Note: the PDK is modified. The flow below ran on ASAP7 with modified .lib files, in which the cells' delays, pin capacitances and power were randomly rescaled. The results are therefore not those of the original ASAP7. The other PDK files (.lef, .gds, wire RC) are unchanged.

==> src/rtl/round_arbiter_pkg.sv <==
// rtl/round_arbiter_pkg.sv - shared types and widths for the posit rounding arbiter
//
// Purpose: field widths, the arbiter state enum and the request/response
// record layouts used by round_arbiter and its testbench.
package round_arbiter_pkg;

  localparam int MANT_IN_W  = 64;
  localparam int MANT_OUT_W = 32;
  localparam int K_W        = 6;
  localparam int EXP_W      = 3;

  typedef enum logic [1:0] {
    ST_IDLE  = 2'd0,
    ST_ISSUE = 2'd1,
    ST_WAIT  = 2'd2,
    ST_RESP  = 2'd3
  } arb_state_e;

  typedef struct packed {
    logic [MANT_IN_W-1:0] mant;
    logic [K_W-1:0]       k;
    logic                 sign;
    logic [EXP_W-1:0]     exp;
  } round_req_t;

  typedef struct packed {
    logic [MANT_OUT_W-1:0] mant;
    logic [K_W-1:0]        k;
    logic                  sign;
    logic [EXP_W-1:0]      exp;
    logic                  err;
  } round_rsp_t;

endpackage

==> src/rtl/round_arbiter_rr_arb2.sv <==
// rtl/round_arbiter_rr_arb2.sv - two-way round-robin grant
//
// Purpose: pick one of two requesters; on a tie the channel that was not
// granted last wins.
// Ports:
//   valid0_i, valid1_i : request present on channel 0 / 1
//   last_grant_i       : channel index granted most recently
//   gnt_o              : one-hot grant (bit N = channel N), zero if no request
module rr_arb2 (
  input  logic       valid0_i,
  input  logic       valid1_i,
  input  logic       last_grant_i,
  output logic [1:0] gnt_o
);

  always_comb begin
    gnt_o = 2'b00;
    if (valid0_i && valid1_i) begin
      gnt_o = last_grant_i ? 2'b01 : 2'b10;
    end else begin
      gnt_o = {valid1_i, valid0_i};
    end
  end

endmodule

==> src/rtl/round_arbiter.sv <==
// rtl/round_arbiter.sv - shares one posit rounding unit between two requesters
//
// Purpose: accepts one rounding request at a time from channel 0 (multiplier)
// or channel 1 (adder), pulses the rounding unit, waits for done (or a
// watchdog timeout) and returns the result on the granted response channel.
// Ports:
//   clk, rst_n                   : clock, asynchronous active-low reset
//   reqN_valid/ready/mant/k/sign/exp : request channel N (ready is combinational)
//   rspN_valid/ready             : response handshake for channel N
//   rsp_mant/k/sign/exp/err      : shared response fields (err = watchdog fired)
//   ru_start, ru_mant/k/sign/exp : operands and start pulse to the rounding unit
//   ru_mant_out/k_final/sign_final/exp_final, ru_done : rounding unit result
//   busy                         : a transaction is in flight
module round_arbiter
  import round_arbiter_pkg::*;
#(
  parameter int TIMEOUT_CYCLES = 16,
  parameter bit PRIO_RESET     = 1'b1
) (
  input  logic                  clk,
  input  logic                  rst_n,
  input  logic                  req0_valid,
  input  logic                  req1_valid,
  output logic                  req0_ready,
  output logic                  req1_ready,
  input  logic [MANT_IN_W-1:0]  req0_mant,
  input  logic [MANT_IN_W-1:0]  req1_mant,
  input  logic [K_W-1:0]        req0_k,
  input  logic [K_W-1:0]        req1_k,
  input  logic                  req0_sign,
  input  logic                  req1_sign,
  input  logic [EXP_W-1:0]      req0_exp,
  input  logic [EXP_W-1:0]      req1_exp,
  output logic                  rsp0_valid,
  output logic                  rsp1_valid,
  input  logic                  rsp0_ready,
  input  logic                  rsp1_ready,
  output logic [MANT_OUT_W-1:0] rsp_mant,
  output logic [K_W-1:0]        rsp_k,
  output logic                  rsp_sign,
  output logic [EXP_W-1:0]      rsp_exp,
  output logic                  rsp_err,
  output logic                  ru_start,
  output logic [MANT_IN_W-1:0]  ru_mant,
  output logic [K_W-1:0]        ru_k,
  output logic                  ru_sign,
  output logic [EXP_W-1:0]      ru_exp,
  input  logic [MANT_OUT_W-1:0] ru_mant_out,
  input  logic [K_W-1:0]        ru_k_final,
  input  logic                  ru_sign_final,
  input  logic [EXP_W-1:0]      ru_exp_final,
  input  logic                  ru_done,
  output logic                  busy
);

  localparam int WD_W = $clog2(TIMEOUT_CYCLES + 1);
  localparam logic [WD_W-1:0] WD_MAX  = WD_W'(TIMEOUT_CYCLES);
  localparam logic [WD_W-1:0] WD_LAST = WD_W'(TIMEOUT_CYCLES - 1);

  arb_state_e       state_q;
  logic             last_grant_q;
  logic             grant_q;
  logic             start_q;
  logic [1:0]       rsp_valid_q;
  logic [WD_W-1:0]  wd_q;
  logic [WD_W-1:0]  wd_d;
  round_req_t       ru_req_q;
  round_rsp_t       rsp_q;

  logic [1:0]       gnt;
  logic             idle;
  logic             rsp_ack;
  round_req_t       req_sel;

  rr_arb2 u_rr_arb2 (
    .valid0_i     (req0_valid),
    .valid1_i     (req1_valid),
    .last_grant_i (last_grant_q),
    .gnt_o        (gnt)
  );

  assign idle       = (state_q == ST_IDLE);
  assign req0_ready = idle && gnt[0];
  assign req1_ready = idle && gnt[1];

  assign req_sel = gnt[1] ? round_req_t'{req1_mant, req1_k, req1_sign, req1_exp}
                          : round_req_t'{req0_mant, req0_k, req0_sign, req0_exp};

  // Only the granted channel's ready can release the response.
  assign rsp_ack = grant_q ? rsp1_ready : rsp0_ready;

  // Saturating so a stuck count can never wrap back into range.
  assign wd_d = (wd_q == WD_MAX) ? wd_q : wd_q + 1'b1;

  always_ff @(posedge clk or negedge rst_n) begin
    if (!rst_n) begin
      state_q      <= ST_IDLE;
      last_grant_q <= PRIO_RESET;
      grant_q      <= 1'b0;
      start_q      <= 1'b0;
      rsp_valid_q  <= 2'b00;
      wd_q         <= '0;
      ru_req_q     <= '0;
      rsp_q        <= '0;
    end else begin
      start_q <= 1'b0;
      case (state_q)
        ST_IDLE: begin
          if (|gnt) begin
            ru_req_q     <= req_sel;
            grant_q      <= gnt[1];
            last_grant_q <= gnt[1];
            start_q      <= 1'b1;
            state_q      <= ST_ISSUE;
          end
        end
        ST_ISSUE: begin
          state_q <= ST_WAIT;
        end
        ST_WAIT: begin
          wd_q <= wd_d;
          // done wins over a timeout landing on the same cycle
          if (ru_done) begin
            rsp_q       <= '{mant: ru_mant_out, k: ru_k_final, sign: ru_sign_final,
                             exp: ru_exp_final, err: 1'b0};
            rsp_valid_q <= grant_q ? 2'b10 : 2'b01;
            state_q     <= ST_RESP;
          end else if (wd_q >= WD_LAST) begin
            rsp_q       <= '{mant: '0, k: '0, sign: 1'b0, exp: '0, err: 1'b1};
            rsp_valid_q <= grant_q ? 2'b10 : 2'b01;
            state_q     <= ST_RESP;
          end
        end
        ST_RESP: begin
          if (rsp_ack) begin
            rsp_valid_q <= 2'b00;
            wd_q        <= '0;
            state_q     <= ST_IDLE;
          end
        end
        default: state_q <= ST_IDLE;
      endcase
    end
  end

  assign ru_start   = start_q;
  assign ru_mant    = ru_req_q.mant;
  assign ru_k       = ru_req_q.k;
  assign ru_sign    = ru_req_q.sign;
  assign ru_exp     = ru_req_q.exp;
  assign rsp0_valid = rsp_valid_q[0];
  assign rsp1_valid = rsp_valid_q[1];
  assign rsp_mant   = rsp_q.mant;
  assign rsp_k      = rsp_q.k;
  assign rsp_sign   = rsp_q.sign;
  assign rsp_exp    = rsp_q.exp;
  assign rsp_err    = rsp_q.err;
  assign busy       = !idle;

endmodule

==> config.mk <==
export PLATFORM = asap7
export DESIGN_NAME = round_arbiter
export DESIGN_NICKNAME = d
export VERILOG_FILES = /design/src/rtl/round_arbiter_pkg.sv /design/src/rtl/round_arbiter_rr_arb2.sv /design/src/rtl/round_arbiter.sv
export SDC_FILE = /design/constraint.sdc
export NUM_CORES = 1
export LEC_CHECK = 0
export ABC_AREA = 1
export BC_NLDM_LIB_FILES = /design/modified/asap7sc7p5t_AO_RVT_FF_nldm_211120.lib /design/modified/asap7sc7p5t_INVBUF_RVT_FF_nldm_220122.lib /design/modified/asap7sc7p5t_OA_RVT_FF_nldm_211120.lib /design/modified/asap7sc7p5t_SIMPLE_RVT_FF_nldm_211120.lib /design/modified/asap7sc7p5t_SEQ_RVT_FF_nldm_220123.lib
export BUFFER_PORTS_ARGS = -buffer_cell BUFx2_ASAP7_75t_R
export CORE_UTILIZATION = 55
export CORNER = BC
export DETAILED_ROUTE_END_ITERATION = 8
export PLACE_DENSITY_LB_ADDON = 0.2
export SLEW_MARGIN = 10
export SYNTH_ARGS = -nofsm -noshare
export SYNTH_HDL_FRONTEND = slang
export SYNTH_SLANG_ARGS = --single-unit
==> constraint.sdc <==
# times in ps, capacitances in fF
create_clock -name clk -period 390 [get_ports clk]
set_input_delay 39 -clock clk [delete_from_list [all_inputs] [get_ports clk]]
set_output_delay 39 -clock clk [all_outputs]
set_load 1 [all_outputs]
==> asap7_excerpts/config.mk <==
# From asap7/config.mk (excerpt)
# A value set with ?= is a default, which the design's own settings replace.
export DONT_USE_CELLS          = *x1p*_ASAP7* *xp*_ASAP7*
export DONT_USE_CELLS          += SDF* ICG*
export IO_PLACER_H             ?= M4
export IO_PLACER_V             ?= M5
export PLACE_DENSITY ?= 0.60
export MIN_ROUTING_LAYER       ?= M2
export MIN_CLK_ROUTING_LAYER   ?= M4
export MAX_ROUTING_LAYER       ?= M7
==> asap7_excerpts/tech.lef <==
# From asap7/lef/asap7_tech_1x_201209.lef (excerpt)
LAYER M1
  TYPE ROUTING ;
  DIRECTION VERTICAL ;
  PITCH 0.036 ;
  WIDTH 0.018 ;
END M1
LAYER M2
  TYPE ROUTING ;
  DIRECTION HORIZONTAL ;
  WIDTH 0.018 ;
  PITCH 0.045 0.036 ;
END M2
LAYER M3
  TYPE ROUTING ;
  DIRECTION VERTICAL ;
  PITCH 0.036 ;
  WIDTH 0.018 ;
END M3
LAYER M4
  TYPE ROUTING ;
  DIRECTION HORIZONTAL ;
  PITCH 0.048 ;
  WIDTH 0.024 ;
END M4
LAYER M5
  TYPE ROUTING ;
  DIRECTION VERTICAL ;
  PITCH 0.048 ;
  WIDTH 0.024 ;
END M5
LAYER M6
  TYPE ROUTING ;
  DIRECTION HORIZONTAL ;
  PITCH 0.064 ;
  WIDTH 0.032 ;
END M6
LAYER M7
  TYPE ROUTING ;
  DIRECTION VERTICAL ;
  PITCH 0.064 ;
  WIDTH 0.032 ;
  TYPE ROUTING ;
  DIRECTION VERTICAL ;
END M7
# From asap7/lef/asap7sc7p5t_28_R_1x_220121a.lef (excerpt)
SITE asap7sc7p5t
  CLASS CORE ;
  SIZE 0.054 BY 0.270 ;
END asap7sc7p5t
==> asap7_excerpts/setRC.tcl <==
# From asap7/setRC.tcl (excerpt)
# Resistance in kohm and capacitance in fF, per um of wire. Final timing uses extracted values instead.
set_layer_rc -layer M2 -resistance 4.62311E-02 -capacitance 1.84542E-01
set_layer_rc -layer M3 -resistance 3.63251E-02 -capacitance 1.53955E-01
set_layer_rc -layer M4 -resistance 2.03083E-02 -capacitance 1.89434E-01
set_layer_rc -layer M5 -resistance 1.93005E-02 -capacitance 1.71593E-01
set_layer_rc -layer M6 -resistance 1.18619E-02 -capacitance 1.76146E-01
set_layer_rc -layer M7 -resistance 1.25311E-02 -capacitance 1.47030E-01
set_wire_rc -signal -resistance 3.23151E-02 -capacitance 1.73323E-01
set_wire_rc -clock -resistance 5.13971E-02 -capacitance 1.44549E-01
==> asap7_excerpts/modified/cells.lib <==
/* modified .lib (not the original values) */
/* Excerpt of the modified library that the flow read. It holds, for a selection of cell families,
   the type with the most total area after synthesis of the first run. Some cells of the worst setup
   path after synthesis of the first run are included. Delay tables are given for some arcs of that
   path, cut to the rows and columns near its slews and loads. Where several tables fit an arc's
   edges, the slowest sets its delay; tables that set no delay on this path are left out. Further
   tables are examples, with their first few index points only. All files have the units and
   conditions of the first. Everything else is left out. */
/* /design/modified/asap7sc7p5t_AO_RVT_FF_nldm_211120.lib (modified) */
library (asap7sc7p5t_AO_RVT_FF_nldm_211120) {
  delay_model : table_lookup;
  capacitive_load_unit (1,ff);
  leakage_power_unit : "1pW";
  time_unit : "1ps";
  voltage_unit : "1V";
  input_threshold_pct_fall : 50;
  input_threshold_pct_rise : 50;
  nom_voltage : 0.77;
  output_threshold_pct_fall : 50;
  output_threshold_pct_rise : 50;
  slew_lower_threshold_pct_fall : 10;
  slew_lower_threshold_pct_rise : 10;
  slew_upper_threshold_pct_fall : 90;
  slew_upper_threshold_pct_rise : 90;
  lu_table_template (delay_template_7x7_x1) {
    variable_1 : input_net_transition;
    variable_2 : total_output_net_capacitance;
  }
  cell (AO21x1_ASAP7_75t_R) {
    area : 0.08748;
    leakage_power () {
      value : 117.282;
    }
    pin (Y) {
      direction : output;
      function : "(A1 * A2) + (B)";
      timing () {
        related_pin : "B";
        timing_sense : positive_unate;
        timing_type : combinational;
        when : "(!A1 * A2)";
        cell_fall (delay_template_7x7_x1) {
          index_1 ("20, 40, 80");
          index_2 ("0.72, 1.44, 2.88");
          values ( \
            "20.0082, 22.4353, 26.6197", \
            "23.556, 26.0757, 30.3461", \
            "28.8541, 31.4945, 35.9071" \
          );
        }
      }
    }
    pin (A1) {
      direction : input;
      capacitance : 0.700609;
    }
    pin (A2) {
      direction : input;
      capacitance : 0.716615;
    }
    pin (B) {
      direction : input;
      capacitance : 0.716943;
    }
  }
}
/* /design/modified/asap7sc7p5t_INVBUF_RVT_FF_nldm_220122.lib (modified) */
library (asap7sc7p5t_INVBUF_RVT_FF_nldm_211120) {
  lu_table_template (delay_template_7x7_x1) {
    variable_1 : input_net_transition;
    variable_2 : total_output_net_capacitance;
  }
  power_lut_template (power_template_7x7_x1) {
    variable_1 : input_transition_time;
    variable_2 : total_output_net_capacitance;
  }
  cell (BUFx2_ASAP7_75t_R) {
    area : 0.0729;
    leakage_power () {
      value : 85.239;
    }
    pin (Y) {
      direction : output;
      function : "A";
    }
    pin (A) {
      direction : input;
      capacitance : 0.467404;
    }
  }
  cell (BUFx6f_ASAP7_75t_R) {
    area : 0.1458;
    pin (Y) {
      direction : output;
      function : "A";
      timing () {
        related_pin : "A";
        timing_sense : positive_unate;
        timing_type : combinational;
        cell_fall (delay_template_7x7_x1) {
          index_1 ("10, 20");
          index_2 ("5.76, 11.52, 23.04");
          values ( \
            "27.5707, 32.6508, 41.5787", \
            "33.2758, 38.2628, 47.1857" \
          );
        }
      }
    }
    pin (A) {
      direction : input;
      capacitance : 1.07986;
    }
  }
  cell (INVx1_ASAP7_75t_R) {
    area : 0.04374;
    leakage_power () {
      value : 52.5121;
    }
    pin (Y) {
      direction : output;
      function : "!A";
      internal_power () {
        related_pin : "A";
        rise_power (power_template_7x7_x1) {
          index_1 ("5, 10");
          index_2 ("0.72, 1.44");
          values ( \
            "0.19202, 0.197763", \
            "0.184883, 0.188339" \
          );
        }
      }
    }
    pin (A) {
      direction : input;
      capacitance : 0.663205;
    }
  }
  cell (INVx3_ASAP7_75t_R) {
    area : 0.0729;
    pin (Y) {
      direction : output;
      function : "!A";
      timing () {
        related_pin : "A";
        timing_sense : negative_unate;
        timing_type : combinational;
        cell_rise (delay_template_7x7_x1) {
          index_1 ("5, 10, 20");
          index_2 ("1.44, 2.88, 5.76");
          values ( \
            "7.54173, 9.83286, 14.3357", \
            "9.61146, 12.6044, 17.3188", \
            "12.5676, 16.4791, 22.6633" \
          );
        }
      }
    }
    pin (A) {
      direction : input;
      capacitance : 1.90067;
    }
  }
}
/* /design/modified/asap7sc7p5t_OA_RVT_FF_nldm_211120.lib (modified) */
library (asap7sc7p5t_OA_RVT_FF_nldm_211120) {
  lu_table_template (delay_template_7x7_x1) {
    variable_1 : input_net_transition;
    variable_2 : total_output_net_capacitance;
  }
  power_lut_template (power_template_7x7_x1) {
    variable_1 : input_transition_time;
    variable_2 : total_output_net_capacitance;
  }
  cell (OAI21x1_ASAP7_75t_R) {
    area : 0.11664;
    pin (Y) {
      direction : output;
      function : "(!A1 * !A2) + (!B)";
      timing () {
        related_pin : "A1";
        timing_sense : negative_unate;
        timing_type : combinational;
        cell_rise (delay_template_7x7_x1) {
          index_1 ("10, 20, 40");
          index_2 ("0.72, 1.44, 2.88");
          values ( \
            "12.1423, 14.6505, 19.5958", \
            "15.4837, 18.5861, 23.8835", \
            "20.0274, 24.0628, 30.8619" \
          );
        }
      }
    }
    pin (A1) {
      direction : input;
      capacitance : 1.16486;
    }
    pin (A2) {
      direction : input;
      capacitance : 1.01418;
    }
    pin (B) {
      direction : input;
      capacitance : 1.29616;
    }
  }
  cell (OAI22x1_ASAP7_75t_R) {
    area : 0.1458;
    leakage_power () {
      value : 134.487;
    }
    pin (Y) {
      direction : output;
      function : "(!A1 * !A2) + (!B1 * !B2)";
      internal_power () {
        related_pin : "B2";
        when : "(!A1 * A2 * !B1)";
        rise_power (power_template_7x7_x1) {
          index_1 ("5, 10");
          index_2 ("0.72, 1.44, 2.88");
          values ( \
            "0.453683, 0.454887, 0.457778", \
            "0.445909, 0.44628, 0.451358" \
          );
        }
      }
    }
    pin (A1) {
      direction : input;
      capacitance : 1.12578;
    }
    pin (A2) {
      direction : input;
      capacitance : 1.25508;
    }
    pin (B1) {
      direction : input;
      capacitance : 1.03813;
    }
    pin (B2) {
      direction : input;
      capacitance : 1.1743;
    }
  }
}
/* /design/modified/asap7sc7p5t_SIMPLE_RVT_FF_nldm_211120.lib (modified) */
library (asap7sc7p5t_SIMPLE_RVT_FF_nldm_250407) {
  lu_table_template (delay_template_7x7) {
    variable_1 : input_net_transition;
    variable_2 : total_output_net_capacitance;
  }
  cell (AND2x2_ASAP7_75t_R) {
    area : 0.08748;
    cell_leakage_power : 178.21;
    leakage_power () {
      value : 178.21;
    }
    pin (Y) {
      direction : output;
      function : "(A * B)";
      timing () {
        related_pin : "A";
        timing_sense : positive_unate;
        timing_type : combinational;
        cell_rise (delay_template_7x7) {
          index_1 ("5, 10");
          index_2 ("1.44, 2.88, 5.76");
          values ( \
            "22.5761, 26.4418, 33.1102", \
            "24.083, 27.945, 34.6046" \
          );
        }
      }
    }
    pin (A) {
      direction : input;
      capacitance : 0.412835;
    }
    pin (B) {
      direction : input;
      capacitance : 0.421218;
    }
  }
  cell (NAND2x1_ASAP7_75t_R) {
    area : 0.08748;
    cell_leakage_power : 89.0878;
    leakage_power () {
      value : 89.0878;
    }
    pin (Y) {
      direction : output;
      function : "(!A) + (!B)";
    }
    pin (A) {
      direction : input;
      capacitance : 1.06819;
    }
    pin (B) {
      direction : input;
      capacitance : 1.06974;
    }
  }
  cell (NAND2x2_ASAP7_75t_R) {
    area : 0.1458;
    pin (Y) {
      direction : output;
      function : "(!A) + (!B)";
      timing () {
        related_pin : "B";
        timing_sense : negative_unate;
        timing_type : combinational;
        cell_fall (delay_template_7x7) {
          index_1 ("10, 20, 40, 80");
          index_2 ("2.88, 5.76");
          values ( \
            "12.691, 17.3967", \
            "15.6671, 21.6754", \
            "19.2673, 27.2492", \
            "23.0764, 33.7878" \
          );
        }
      }
    }
    pin (A) {
      direction : input;
      capacitance : 2.0781;
    }
    pin (B) {
      direction : input;
      capacitance : 2.19954;
    }
  }
  cell (NOR2x1_ASAP7_75t_R) {
    area : 0.08748;
    cell_leakage_power : 50.0015;
    leakage_power () {
      value : 50.0015;
    }
    pin (Y) {
      direction : output;
      function : "(!A * !B)";
      timing () {
        related_pin : "A";
        timing_sense : negative_unate;
        timing_type : combinational;
        cell_rise (delay_template_7x7) {
          index_1 ("5, 10, 20");
          index_2 ("0.72, 1.44");
          values ( \
            "8.85511, 11.3205", \
            "10.4457, 12.9898", \
            "12.4948, 15.5281" \
          );
        }
      }
    }
    pin (A) {
      direction : input;
      capacitance : 1.23107;
    }
    pin (B) {
      direction : input;
      capacitance : 1.24773;
    }
  }
  cell (TIEHIx1_ASAP7_75t_R) {
    area : 0.04374;
    cell_leakage_power : 1.09835;
    leakage_power () {
      value : 1.09835;
    }
    pin (H) {
      direction : output;
      function : "1";
    }
  }
}
/* /design/modified/asap7sc7p5t_SEQ_RVT_FF_nldm_220123.lib (modified) */
library (asap7sc7p5t_SEQ_RVT_FF_nldm_220123) {
  lu_table_template (delay_template_7x7) {
    variable_1 : input_net_transition;
    variable_2 : total_output_net_capacitance;
  }
  power_lut_template (passive_power_template_7x1) {
    variable_1 : input_transition_time;
  }
  cell (DFFASRHQNx1_ASAP7_75t_R) {
    area : 0.37908;
    leakage_power () {
      value : 366.088;
    }
    pin (QN) {
      direction : output;
      function : "IQN";
      timing () {
        related_pin : "CLK";
        timing_sense : non_unate;
        timing_type : rising_edge;
        cell_fall (delay_template_7x7) {
          index_1 ("5, 10, 20");
          index_2 ("0.72, 1.44");
          values ( \
            "37.9833, 42.0583", \
            "39.5768, 43.657", \
            "42.4911, 46.5649" \
          );
        }
      }
    }
    pin (CLK) {
      direction : input;
      capacitance : 0.56353;
      internal_power () {
        when : "(!D * !RESETN * !SETN * !QN)";
        rise_power (passive_power_template_7x1) {
          index_1 ("5, 10, 20");
          values ( \
            "0.52182, 0.51427, 0.506956" \
          );
        }
      }
    }
    pin (D) {
      direction : input;
      capacitance : 0.69824;
    }
    pin (RESETN) {
      direction : input;
      capacitance : 0.899258;
    }
    pin (SETN) {
      direction : input;
      capacitance : 1.3042;
    }
    ff (IQN,IQNN) {
      clear : "!SETN";
      clocked_on : "CLK";
      next_state : "!D";
      preset : "!RESETN";
    }
  }
}
Results with the modified .lib:
# Word-level counts from Yosys, hierarchy flattened
# Index checks and enable logic that the tools add are counted.
[word_totals] register_bits=129 inputBits=197 output_inout_bits=123 wordCells=58
[classes] addsub=1 n_lt_le_gt_ge=1 n_eq_ne=8 mux=20 n_reduce_logical=13
[ops] op="43-bit two-way mux" count=2
[ops] op="74-bit two-way mux" count=1
[ops] op="2-bit two-way mux" count=9
[ops] op="5-bit two-way mux" count=2
[ops] op="5-bit one-hot mux with 2 select lines" count=1
[ops] op="3-bit AND reduction" count=3
[ops] op="2-bit one-hot mux with 4 select lines" count=1
[ops] op="5-bit by 1-bit adder with 5-bit output, second input constant" count=1
[ops] op="5-bit equality test, second input constant" count=1
[ops] op="5-bit by 4-bit >= comparator with 1-bit output, second input constant" count=1
[ops] op="2-bit equality test, second input constant" count=2
[ops] op="2-bit != test, second input constant" count=2
[ops] op="2-bit one-hot mux with 2 select lines" count=1
[ops] op="2-bit AND reduction" count=2
[ops] op="2-bit nonzero test" count=2
[ops] op="1-bit logical AND" count=3
[ops] op="1-bit two-way mux" count=3
[ops] op="3-bit != test, second input constant" count=1
[ops] op="2-bit by 1-bit equality test with 1-bit output, second input constant" count=1
[ops] op="2-bit zero test" count=1
[ops] op="2-bit by 1-bit != test with 1-bit output, second input constant" count=1
[ops] op="2-bit OR reduction" count=1
[ops] op="1-bit zero test" count=1

# Longest topological paths before layout
# Gate-level depths: netlist of the first run.
[logic_depth] ltp_word=5 depth_mapped=9 mapped_depth_nobuf=6

# Hierarchy
# Synthesis of the first run repeated with hierarchy kept, for this count alone.
[unflattened] cells_unflattened=880 area_unflattened_um2=108.811
[modules_own_cells] module="round_arbiter" instances=1 cells_per_inst=875 area_per_inst_um2=108.402 seq_area_each_um2=48.901
[modules_own_cells] module="rr_arb2" instances=1 cells_per_inst=5 area_per_inst_um2=0.408 seq_area_each_um2=0.000

# Worst setup path before layout of the first run
# Ideal clock, no wire load.
[synth_timing] kind="reg2reg" from="reg state_q[1]" to="reg rsp_q (netlist bit rsp_mant[22])" setup_time_ps=16.4 t_arrival_ps=249.1 t_required_ps=373.6 setup_slack_ps=124.5 stages_incl_launch_ff=9 path_buffers=4 synth_period_minus_slack_ps=265.5 path_cell_list="DFFASRHQNx1 -> BUFx6f -> INVx3 -> NAND2x2 -> AO21x1 -> BUFx4f -> BUFx12f -> BUFx6f -> OAI21x1"
[synth_between] elab_chain_len=2
[synth_rtl] item="from (decl)" line="round_arbiter.sv:60" source="arb_state_e state_q;"
[synth_rtl] item="from (signal assigned)" line="round_arbiter.sv:97" source="state_q <= ST_IDLE;"
[synth_rtl] item="from (signal assigned)" line="round_arbiter.sv:114" source="state_q <= ST_ISSUE;"
[synth_rtl] item="from (signal assigned)" line="round_arbiter.sv:118" source="state_q <= ST_WAIT;"
[synth_rtl] item="2-bit equality test" line="round_arbiter.sv:107" source="case (state_q)"
[synth_rtl] item="2-bit AND reduction (no source line)"
[synth_rtl] item="to (signal assigned)" line="round_arbiter.sv:124" source="rsp_q <= '{mant: ru_mant_out, k: ru_k_final, sign: ru_sign_final,"
[synth_rtl] item="to (signal assigned)" line="round_arbiter.sv:129" source="rsp_q <= '{mant: '0, k: '0, sign: 1'b0, exp: '0, err: 1'b1};"
[synth_rtl] item="to (decl)" line="round_arbiter.sv:68" source="round_rsp_t rsp_q;"
# No other way between the ends.
# A chain may end at the register's enable or synchronous reset.

# Final worst setup path of the first run
[layout_timing] from="reg last_grant_q" to="out req1_ready"
[layout_between] elab_chain_len=3
[layout_rtl] item="from (decl)" line="round_arbiter.sv:61" source="logic last_grant_q;"
[layout_rtl] item="from (signal assigned)" line="round_arbiter.sv:112" source="last_grant_q <= gnt[1];"
[layout_rtl] item="2-bit two-way mux" line="round_arbiter_rr_arb2.sv:19" source="gnt_o = last_grant_i ? 2'b01 : 2'b10;"
[layout_rtl] item="2-bit two-way mux" line="round_arbiter_rr_arb2.sv:18" source="if (valid0_i && valid1_i) begin"
[layout_rtl] item="1-bit logical AND" line="round_arbiter.sv:84" source="assign req1_ready = idle && gnt[1];"
[layout_rtl] item="to (decl)" line="round_arbiter.sv:25" source="output logic req1_ready,"
# No other way between the ends.

# Cells and area after synthesis of the first run, for the excerpt's cell types
[synth_cells_by_type] lib_cell="DFFASRHQNx1" count=129 area_um2=48.901
[synth_cells_by_type] lib_cell="OAI22x1" count=74 area_um2=10.789
[synth_cells_by_type] lib_cell="INVx1" count=205 area_um2=8.967
[synth_cells_by_type] lib_cell="NAND2x1" count=95 area_um2=8.311
[synth_cells_by_type] lib_cell="AO21x1" count=83 area_um2=7.261
[synth_cells_by_type] lib_cell="NOR2x1" count=82 area_um2=7.173
[synth_cells_by_type] lib_cell="OAI21x1" count=51 area_um2=5.949
[synth_cells_by_type] lib_cell="BUFx2" count=21 area_um2=1.531
[synth_cells_by_type] lib_cell="BUFx6f" count=9 area_um2=1.312
[synth_cells_by_type] lib_cell="NAND2x2" count=3 area_um2=0.437
[synth_cells_by_type] lib_cell="INVx3" count=2 area_um2=0.146
[synth_cells_by_type] lib_cell="AND2x2" count=1 area_um2=0.087
[synth_cells_by_type] lib_cell="TIEHIx1" count=1 area_um2=0.044
[synth_cells_by_type] lib_cell="other types (10)" count=44 area_um2=5.059
[synth_cells_by_type] lib_cell="all cells" count=800 area_um2=105.967

# Cell delays on the worst setup path before layout of the first run
# Ideal clock, no wire load.
[synth_path_start] kind="reg2reg" launch_clock_arrival_ps=0.0
[synth_arcs] lib_cell="DFFASRHQNx1" arc="CLK to QN" edges="rise to fall" input_transition_ps=0.0 load_fF=1.08 arc_delay_ps=38.4
[synth_arcs] lib_cell="BUFx6f" arc="A to Y" edges="fall to fall" input_transition_ps=17.4 load_fF=8.09 arc_delay_ps=33.8
[synth_arcs] lib_cell="INVx3" arc="A to Y" edges="fall to rise" input_transition_ps=19.3 load_fF=5.59 arc_delay_ps=22.0
[synth_arcs] lib_cell="NAND2x2" arc="B to Y" edges="rise to fall" input_transition_ps=27.3 load_fF=4.22 arc_delay_ps=20.1
[synth_arcs] lib_cell="AO21x1" arc="B to Y" edges="fall to fall" input_transition_ps=26.4 load_fF=0.88 arc_delay_ps=21.7
[synth_arcs] lib_cell="BUFx4f" arc="A to Y" edges="fall to fall" input_transition_ps=9.5 load_fF=4.35 arc_delay_ps=28.4
[synth_arcs] lib_cell="BUFx12f" arc="A to Y" edges="fall to fall" input_transition_ps=16.1 load_fF=10.73 arc_delay_ps=31.7
[synth_arcs] lib_cell="BUFx6f" arc="A to Y" edges="fall to fall" input_transition_ps=16.9 load_fF=11.59 arc_delay_ps=36.6
[synth_arcs] lib_cell="OAI21x1" arc="A1 to Y" edges="fall to rise" input_transition_ps=24.7 load_fF=0.70 arc_delay_ps=16.5
[synth_path_end] t_arrival_ps=249.1 t_required_ps=373.6 setup_slack_ps=124.5

Results with the modified .lib:
==> reports/qor.yml, run 1 <==
finalSetupViolCount: 0
clock_sinks: 129
drtAntennaViolNets: 0
path_cells: "OA21x2 -> AND2x2 -> BUFx2"
period_minus_slack_ps: 386
fin_area_um2: 177
worstSetupStartpointType: "register"
numCtsBuffers: 17
htreeDepth: 4
core_um2: 190
clock_tree.buffer_depth: 2
cp_top_family: "compound AO/OA/AOI/OAI gates"
m3_length_um: 2330
wl_m4_um: 701
io_buffers: 319
maxCapViolCount: 0
synth_top_cell_by_area: "DFFASRHQNx1"
critPathMaxStageDelay_ps: 78
dieArea_um2: 252
hpwl_um: 1970
grt_overflow_total: 0
synth_top_area_frac: 0.461
routed_wl_um: 4450
worstPathRequired_ps: 351
crit_slowest_cell: "OA21x2"
synth.avg_cell_area_um2: 0.132
cts_setup_buffers: 0
crit_buf_inv: 1
area_growth_pct: 67.2
tritoncts: "done"
vias: 12300
n_fill_cell: 500
synthCells: 800
antennaDiodeCount: 0
finalMaxSlewViolations: 0
hold_class: "primary input to register"
synth.cell_area_um2: 106
finalHoldViolations: 0
io_pins: 320
fmax_ghz: 2.59
clk_pin_slew_ps: 24
wire_per_inst_um: 2.42
async_flop_share: 1.00
power_density_mw_per_mm2: 25000
synth.area.top_cells: "DFFASRHQNx1, OAI22x1, INVx1"
timing.hold.ws_ps: 2.98
drc: 0
ys.flop_type: "DFFASRHQNx1"
peakVddDrop_uv: 10200
die_w_um: 15.9
insertion_delay_ps: 115
initial_utilization: 0.557
crit_path_max_fanout: 28
drtPass1Iterations: 4
critical_path_class: "register to output pin"
cts_resized: 0
synth-seq-area-share: 0.461
viasPerCell: 6.69
yosysWarnings: 1
ctsHoldBuffers: 272
grt_pass1_vias: 9973
period_share: 0.991
slew_headroom: 0.239
final_layout_size_suffix_gt1_frac: 0.502
grt_pass1_wl_um: 4920
outcome: "complete, no violations"
skew_ps: 7.34
placed_area_um2: 136
nets: 1920
leakage_uw: 0.106
wl_m2_um: 1040
arrival_ps: 347
grt.total_usage: 0.155
synth_cell_types: 23
drtIter0Drc: 236
worstMarginPinSlew_ps: 244
synth_seq_cells: 129
yosysMostFrequentCell: "INVx1"
synthTopCellsByCount: "INVx1, DFFASRHQNx1, NAND2x1"
gp_congestion: 0.578
critPathCaptureType: "output pin"
dieHeight_um: 15.9
ctsRootBufferMaster: "BUFx4"
grt_max_degree: 59
row_count: 51
-- metrics by stage --
step / total power [µW] / TNS (ps) / instances / utilization / setup slack, ps
4_1_cts: 4150 / 0 / 1624 / 0.849 / 8.78
5_1_grt: 4490 / -6.76 / 1838 / 0.931 / -6.76
3_5_place_dp: 3000 / 0 / 1320 / 0.713 / 74.1
2_1_floorplan: 2540 / 0 / 928 / - / 125
3_3_place_gp: 2980 / 0 / 1320 / 0.713 / 82.3
6_report: 4430 / 0 / 1838 / 0.931 / 3.59
-- where the power goes --
part	internal, µW	switching [µW]	total, µW
logic	1200	906	2110
registers	1260	190	1450
clock network	629	242	872
total	3090	1340	4430
-- path summary, 6_finish.rpt --
| kind | depth (start not counted) | startpoint | slack, ps | to |
|---|---|---|---|---|
| setup / recovery | 3 | last_grant_q$_DFFE_PN1P_ | 4 | req1_ready |
| hold / removal | 5 | ru_mant_out[13] | 3 | rsp_mant[13]$_DFFE_PN0P_ |
| setup reg to reg | 5 | state_q[1]$_DFFE_PN0P_ | 16 | ru_mant[14]$_DFFE_PN0P_ |
| hold reg to reg | 1 | rsp_err$_DFFE_PN0P_ | 45 | rsp_err$_DFFE_PN0P_ |
| max in group asynchronous | 5 | rst_n | 222 | ru_k[5]$_DFFE_PN0P_ |
| min in group asynchronous | 4 | rst_n | 23 | ru_mant[19]$_DFFE_PN0P_ |
-- routing by layer --
metal,global-route usage,share of wire
M7,0,0.0022
M6,0,0.00090
M5,0.0763,0.083
M4,0.0621,0.16
M3,0.329,0.52
M2,0.296,0.23
-- registers in the layout, summed over array words and instances, names as in the netlist, 3 cells and up --
name / cells
rsp_mant: 32
rsp_k: 6
wd_q: 5
ru_mant: 64
ru_exp: 3
ru_k: 6
rsp_exp: 3
-- cell usage in the layout (no fill, tap or decap), types with 5 or more instances in the layout --
cell         instances
OAI21x1             51
AO21x1              82
TIEHIx1            129
NOR2x1              82
DFFASRHQNx1        129
BUFx10              16
INVx1              205
BUFx2              804
AOI21x1             12
BUFx3                7
INVx4                5
INVx3                5
BUFx6f              15
NAND2x1             95
OAI22x1             74
-- logic make-up (layout without fill, tap and decap cells) --
logic type / after synthesis / after routing / share of synthesized area
flip-flops: 129 / 129 / 0.461
other: 1 / 129 / 0.000413
AND/OR/NAND/NOR: 185 / 185 / 0.156
AO/OA/AOI/OAI: 226 / 226 / 0.248
buffers and inverters: 259 / 1067 / 0.134
-- cell type report --
| cell class | count | area, µm² | area share |
|---|---|---|---|
| clock buffer | 22 | 5.15 | 0.0291 |
| clock inverter | 10 | 0.875 | 0.00494 |
| inverter | 208 | 9.20 | 0.0519 |
| multi-input combinational | 411 | 42.9 | 0.242 |
| sequential | 129 | 48.9 | 0.276 |
| tap | 102 | 2.97 | 0.0168 |
| tie | 129 | 5.64 | 0.0319 |
| timing repair buffer | 827 | 61.5 | 0.347 |
-- worst register-to-register path, delay by kind of cell, from the launching register on --
kind | cells | stage delay [ps]
compound gates | 1 | 71
buf+inv | 2 | 147
flops | 1 | 73
simple gates | 2 | 68
Note: power is estimated with default switching activity, not from simulation.
==> run 2: changes to the inputs <==
BUFFER_PORTS_ARGS = unset   (was -buffer_cell BUFx2_ASAP7_75t_R)
CORE_UTILIZATION = 65   (was 55)
DONT_BUFFER_PORTS = 1   (was unset)
Results with the modified .lib:
==> run 2 against run 1 <==
Against the previous run: the flow now finishes with violations (negative hold slack); die area shrank 14%; worst setup slack lost 3.0 ps; first-iteration DRC count grew 47%; sequential power is essentially flat; via count shrank 15%; register-to-register slack lost 16 ps; global-route usage shrank 0.79 points; critical endpoint is now rsp_mant[9]$_DFFE_PN0P_; utilization grew 2.3 points.
==> reports/qor.yml, run 2 (synthesis results as in run 1) <==
outcome: "complete, but fails checks"
violations: "negative hold slack"
worstPathRequired_ps: 496
critPathMaxStageDelay_ps: 74
hold_class: "primary input to register"
worstSetupStartpointType: "register"
io_pins: 320
placed_cells: 981
viasPerCell: 7.15
dpl_worst_slack_ps: 61.5
antennaDiodeCount: 0
crit_slowest_cell: "BUFx6f"
critPathCaptureType: "register"
gp_congestion: 0.590
dieHeight_um: 14.8
initial_utilization: 0.672
dieArea_um2: 218
p_total_uw: 4180
clock_tree.buffer_depth: 2
path_cells: "INVx3 -> NAND2x2 -> AO21x2 -> BUFx6f -> NAND2x1 -> OAI21x1 -> BUFx2"
insertion_delay_ps: 115
clk_pin_slew_ps: 24
worstMarginPinSlew_ps: 223
critical_path_class: "register to register"
drtAntennaViolNets: 0
power_density_mw_per_mm2: 27800
grt.total_usage: 0.147
row_count: 46
cp_top_family: "buffers and inverters"
final_layout_size_suffix_gt1_frac: 0.369
finalHoldViolations: 65
leakage_uw: 0.0907
highest_layer: "M6"
die_w_um: 14.8
period_share: 0.999
nets: 1555
instances_no_fill: 1463
numCtsBuffers: 17
drc: 0
n_fill_cell: 325
final_common_cell: "BUFx2"
period_minus_slack_ps: 389
finalMaxSlewViolations: 0
vias: 10500
wl_m2_um: 873
arrival_ps: 496
routed_wl_um: 3800
hpwl_um: 1730
layout_common_cells: "BUFx2, INVx1, DFFASRHQNx1, TIEHIx1, NAND2x1"
finalSetupViolCount: 0
drtPass1Iterations: 4
setup_tns_ps: 0
wire_per_inst_um: 2.60
io_buffers: 0
peakVddDrop_uv: 8480
area_growth_pct: 41.8
maxCapViolCount: 0
m3_length_um: 1840
grt_max_degree: 130
wl_m4_um: 787
grt_overflow_total: 0
crit_buf_inv: 3
core_um2: 158
slew_headroom: 0.303
drtIter0Drc: 346
grt_pass1_wl_um: 4030
fmax_ghz: 2.57
largest_register_ffs: 64
skew_ps: 7.97
grt_pass1_vias: 8059
clock_sinks: 129
tritoncts: "done"
crit_path_max_fanout: 33
timing.hold.ws_ps: -34.6
htreeDepth: 4
final_util: 0.953
setup_ws_ps: 0.565
ctsRootBufferMaster: "BUFx4"
==> run 2: power breakdown <==
| group | internal, µW | switching [µW] | total [µW] |
|---|---|---|---|
| combinational | 1020 | 863 | 1880 |
| sequential | 1260 | 192 | 1450 |
| clock | 604 | 239 | 842 |
| total | 2880 | 1290 | 4180 |
==> run 2: worst paths after layout <==
check,startpoint,endpoint,slack (ps),cells after the start
min,req1_mant[37],ru_mant[37]$_DFFE_PN0P_,-35,4
max,state_q[1]$_DFFE_PN0P_,rsp_mant[9]$_DFFE_PN0P_,0.6,7
min in group asynchronous,rst_n,ru_mant[34]$_DFFE_PN0P_,5,4
min reg2reg,rsp_err$_DFFE_PN0P_,rsp_err$_DFFE_PN0P_,48,1
max reg2reg,state_q[1]$_DFFE_PN0P_,rsp_mant[9]$_DFFE_PN0P_,0.6,7
max in group asynchronous,rst_n,ru_mant[61]$_DFFE_PN0P_,284,5
==> run 2: stage by stage <==
step           instance area [µm²]  hold WS [ps]
3_3_place_gp                   111          29.1
4_1_cts                        132         -73.5
3_5_place_dp                   111          28.9
6_report                       150         -34.6
5_1_grt                        150         -37.5
2_1_floorplan                  112          12.2
==> run 2: worst register-to-register path: cells and delay by family (launching register included) <==
kind | cells | stage delay (ps)
AO/OA/AOI/OAI | 2 | 76
buffers and inverters | 3 | 150
flip-flops | 1 | 72
AND/OR/NAND/NOR | 2 | 82
==> run 2: metal layers <==
metal,GRT usage,vias up
M7,0,-
M6,0,0
M5,0.0621,4
M4,0.0771,283
M3,0.293,1582
M2,0.296,5144
M1,-,3444
==> run 2: what timing repair did <==
| action | in CTS | in global routing |
|---|---|---|
| hold buffers | 203 | 245 |
| setup buffers | 0 | 0 |
| hold endpoints to repair | 255 | 139 |
==> run 2: cell type report <==
class	count	area, µm²	share of cell area
well taps	92	2.68	0.0179
inverters	208	9.20	0.0612
clock buffers	21	4.91	0.0327
flip-flops and latches	129	48.9	0.325
clock inverters	11	1.15	0.00766
tie cells	129	5.64	0.0375
multi-input cells	411	42.9	0.285
repair buffers	462	34.9	0.232
==> run 3: changes to the inputs <==
ABC_AREA = 0   (was 1)
RECOVER_POWER = 25   (was unset)
Results with the modified .lib:
==> run 3 against run 2 <==
Against the previous run: the run ends with negative hold slack, max-slew violations unresolved; critical endpoint is now req0_ready; via count is 5.2% lower; clock power increased by 3.9%; worst setup slack better by 20 ps; combinational power up 5%; die area fell by 2.8%; power up 2.9%; worst hold slack improved by 29 ps.
==> reports/qor.yml, run 3 <==
gp_congestion: 0.619
hpwl_um: 1660
synth.avg_cell_area_um2: 0.134
synth_top_area_frac: 0.477
synthCells: 766
io_pins: 320
nets: 1405
critical_path_class: "register to output pin"
synth-adder-area-share: 0
clk_pin_slew_ps: 21
reg2reg_from: "state_q[1]$_DFFE_PN0P_"
crit_path_max_fanout: 76
synthSimpleGateAreaFrac: 0.0672
numCtsBuffers: 17
yosysMostFrequentCell: "AO21x1"
synth.cell_area_um2: 103
ys.flop_type: "DFFASRHQNx1"
multi_input_area_um2: 42.3
r2r_slack_ps: 22
grt_overflow_total: 0
period_minus_slack_ps: 369
viasPerCell: 7.55
placed_cells: 922
vias: 9914
grt.m3_usage: 0.307
rsz0062_at_grt: "false"
dieHeight_um: 14.6
drc: 0
routed_wl_um: 3150
synth-seq-area-share: 0.477
grt_pass1_vias: 8249
clock_tree.buffer_depth: 2
finalMaxSlewViolations: 90
die_w_um: 14.6
n_fill_cell: 510
grt_pass1_wl_um: 4030
dpl_worst_slack_ps: 57.1
drtAntennaViolNets: 0
finalHoldViolations: 2
insertion_delay_ps: 112
period_share: 0.947
ctsRootBufferMaster: "BUFx4"
worstSetupStartpointType: "register"
synth.area.top_cells: "DFFASRHQNx1, AO21x1, OA211x2"
htreeDepth: 4
io_buffers: 0
p_total_uw: 4300
hold_class: "primary input to register"
worstPathRequired_ps: 351
drtIter0Drc: 356
grt_max_degree: 130
final_layout_size_suffix_gt1_frac: 0.483
m2_usage: 0.282
grtUsagem4: 0.0761
critPathCaptureType: "output pin"
area_growth_pct: 35.1
fmax_ghz: 2.71
min_from: "req1_valid"
synth_seq_cells: 129
initial_utilization: 0.659
worstMarginPinSlew_ps: 379
peakVddDrop_uv: 9260
ff_latch_area_um2: 48.9
setup_ws_ps: 20.7
layout_common_cells: "BUFx2, AO21x1, INVx1"
violations: "negative hold slack, max-slew violations"
row_count: 46
finalSetupViolCount: 0
r2r-end: "rsp_exp[1]$_DFFE_PN0P_"
final_common_cell: "BUFx2"
synth_comb_area_leader: "compound AO/OA/AOI/OAI gates"
maxCapViolCount: 0
final_util: 0.891
synth_top_cell_by_area: "DFFASRHQNx1"
hold-path-endpoint: "last_grant_q$_DFFE_PN1P_"
synth_compound_area_frac: 0.344
instances_no_fill: 1313
clock_sinks: 129
r2r_cells: 5
power_density_mw_per_mm2: 31000
synth_xor_area_frac: 0
grt.total_usage: 0.149
largest_register_ffs: 64
async_flop_share: 1.00
antennaDiodeCount: 0
wire_per_inst_um: 2.40
dieArea_um2: 212
yosysWarnings: 1
hold_depth: 3
slew_headroom: -0.185
setup_tns_ps: 0
tritoncts: "done"
outcome: "complete, but fails checks"
arrival_ps: 330
synthTopCellsByCount: "AO21x1, INVx1, DFFASRHQNx1"
grt_busiest_layer: "M3"
drtPass1Iterations: 4
synth_cell_types: 26
core_um2: 156
leakage_uw: 0.0917
timing.hold.ws_ps: -5.85
skew_ps: 6.43
run 3: final cells by class:
cell class | instances | share of cell area
clock inverters | 7 | 0.00410
tie cells | 129 | 0.0407
multi-input cells | 430 | 0.305
well taps | 92 | 0.0193
clock buffers | 25 | 0.0396
flip-flops and latches | 129 | 0.353
repair buffers | 367 | 0.196
inverters | 134 | 0.0424
run 3: what timing repair did:
| action | in CTS | in global routing |
|---|---|---|
| endpoints found under the hold margin | 258 | 128 |
| hold buffers | 194 | 163 |
| pin swaps | 0 | 1 |
| setup endpoints to repair | 2 | 1 |
| setup buffers | 0 | 0 |
run 3: logic make-up (layout without fill, tap and decap cells):
| logic type | count (synthesis) | after routing |
|---|---|---|
| flops | 129 | 129 |
| compound gates | 357 | 357 |
| other cells | 1 | 129 |
| simple gates | 73 | 73 |
| buf+inv | 206 | 533 |
run 3: routing by layer:
metal  routed length [µm]  vias to the layer above
M2                    743                     4937
M3                   1590                     1318
M7                      5                        -
M5                    243                        6
M1                      -                     3369
M4                    561                      280
M6                      0                        4
run 3: worst max-delay path, stage by stage (launching register included):
cell         delay [ps]
DFFASRHQNx1          49
BUFx3                99
AOI211x1             41
run 3: metrics by stage:
stage          instance area [µm²]  hold WS [ps]
2_1_floorplan                  108          12.2
3_3_place_gp                   106          29.1
3_5_place_dp                   106          29.2
4_1_cts                        127         -55.5
5_1_grt                        139         -4.09
6_report                       139         -5.85
run 3: power by group:
group | total [µW] | switching, µW | internal, µW
combinational | 1970 | 781 | 1180
clock | 875 | 219 | 656
sequential | 1460 | 102 | 1360
run 3: how the worst max path moves through the flow:
stage | cells after the start | from | endpoint | slack, ps
after global placement | 4 | state_q[1]$_DFFE_PN0P_ | rsp_err$_DFFE_PN0P_ | 63
after global routing | 2 | last_grant_q$_DFFE_PN1P_ | req0_ready | 8
final | 2 | last_grant_q$_DFFE_PN1P_ | req0_ready | 21
after detailed placement | 4 | state_q[1]$_DFFE_PN0P_ | rsp_err$_DFFE_PN0P_ | 57
after CTS | 3 | state_q[1]$_DFFE_PN0P_ | req1_ready | 3
after floorplan | 6 | wd_q[0]$_DFFE_PN0P_ | rsp_exp[0]$_DFFE_PN0P_ | 137
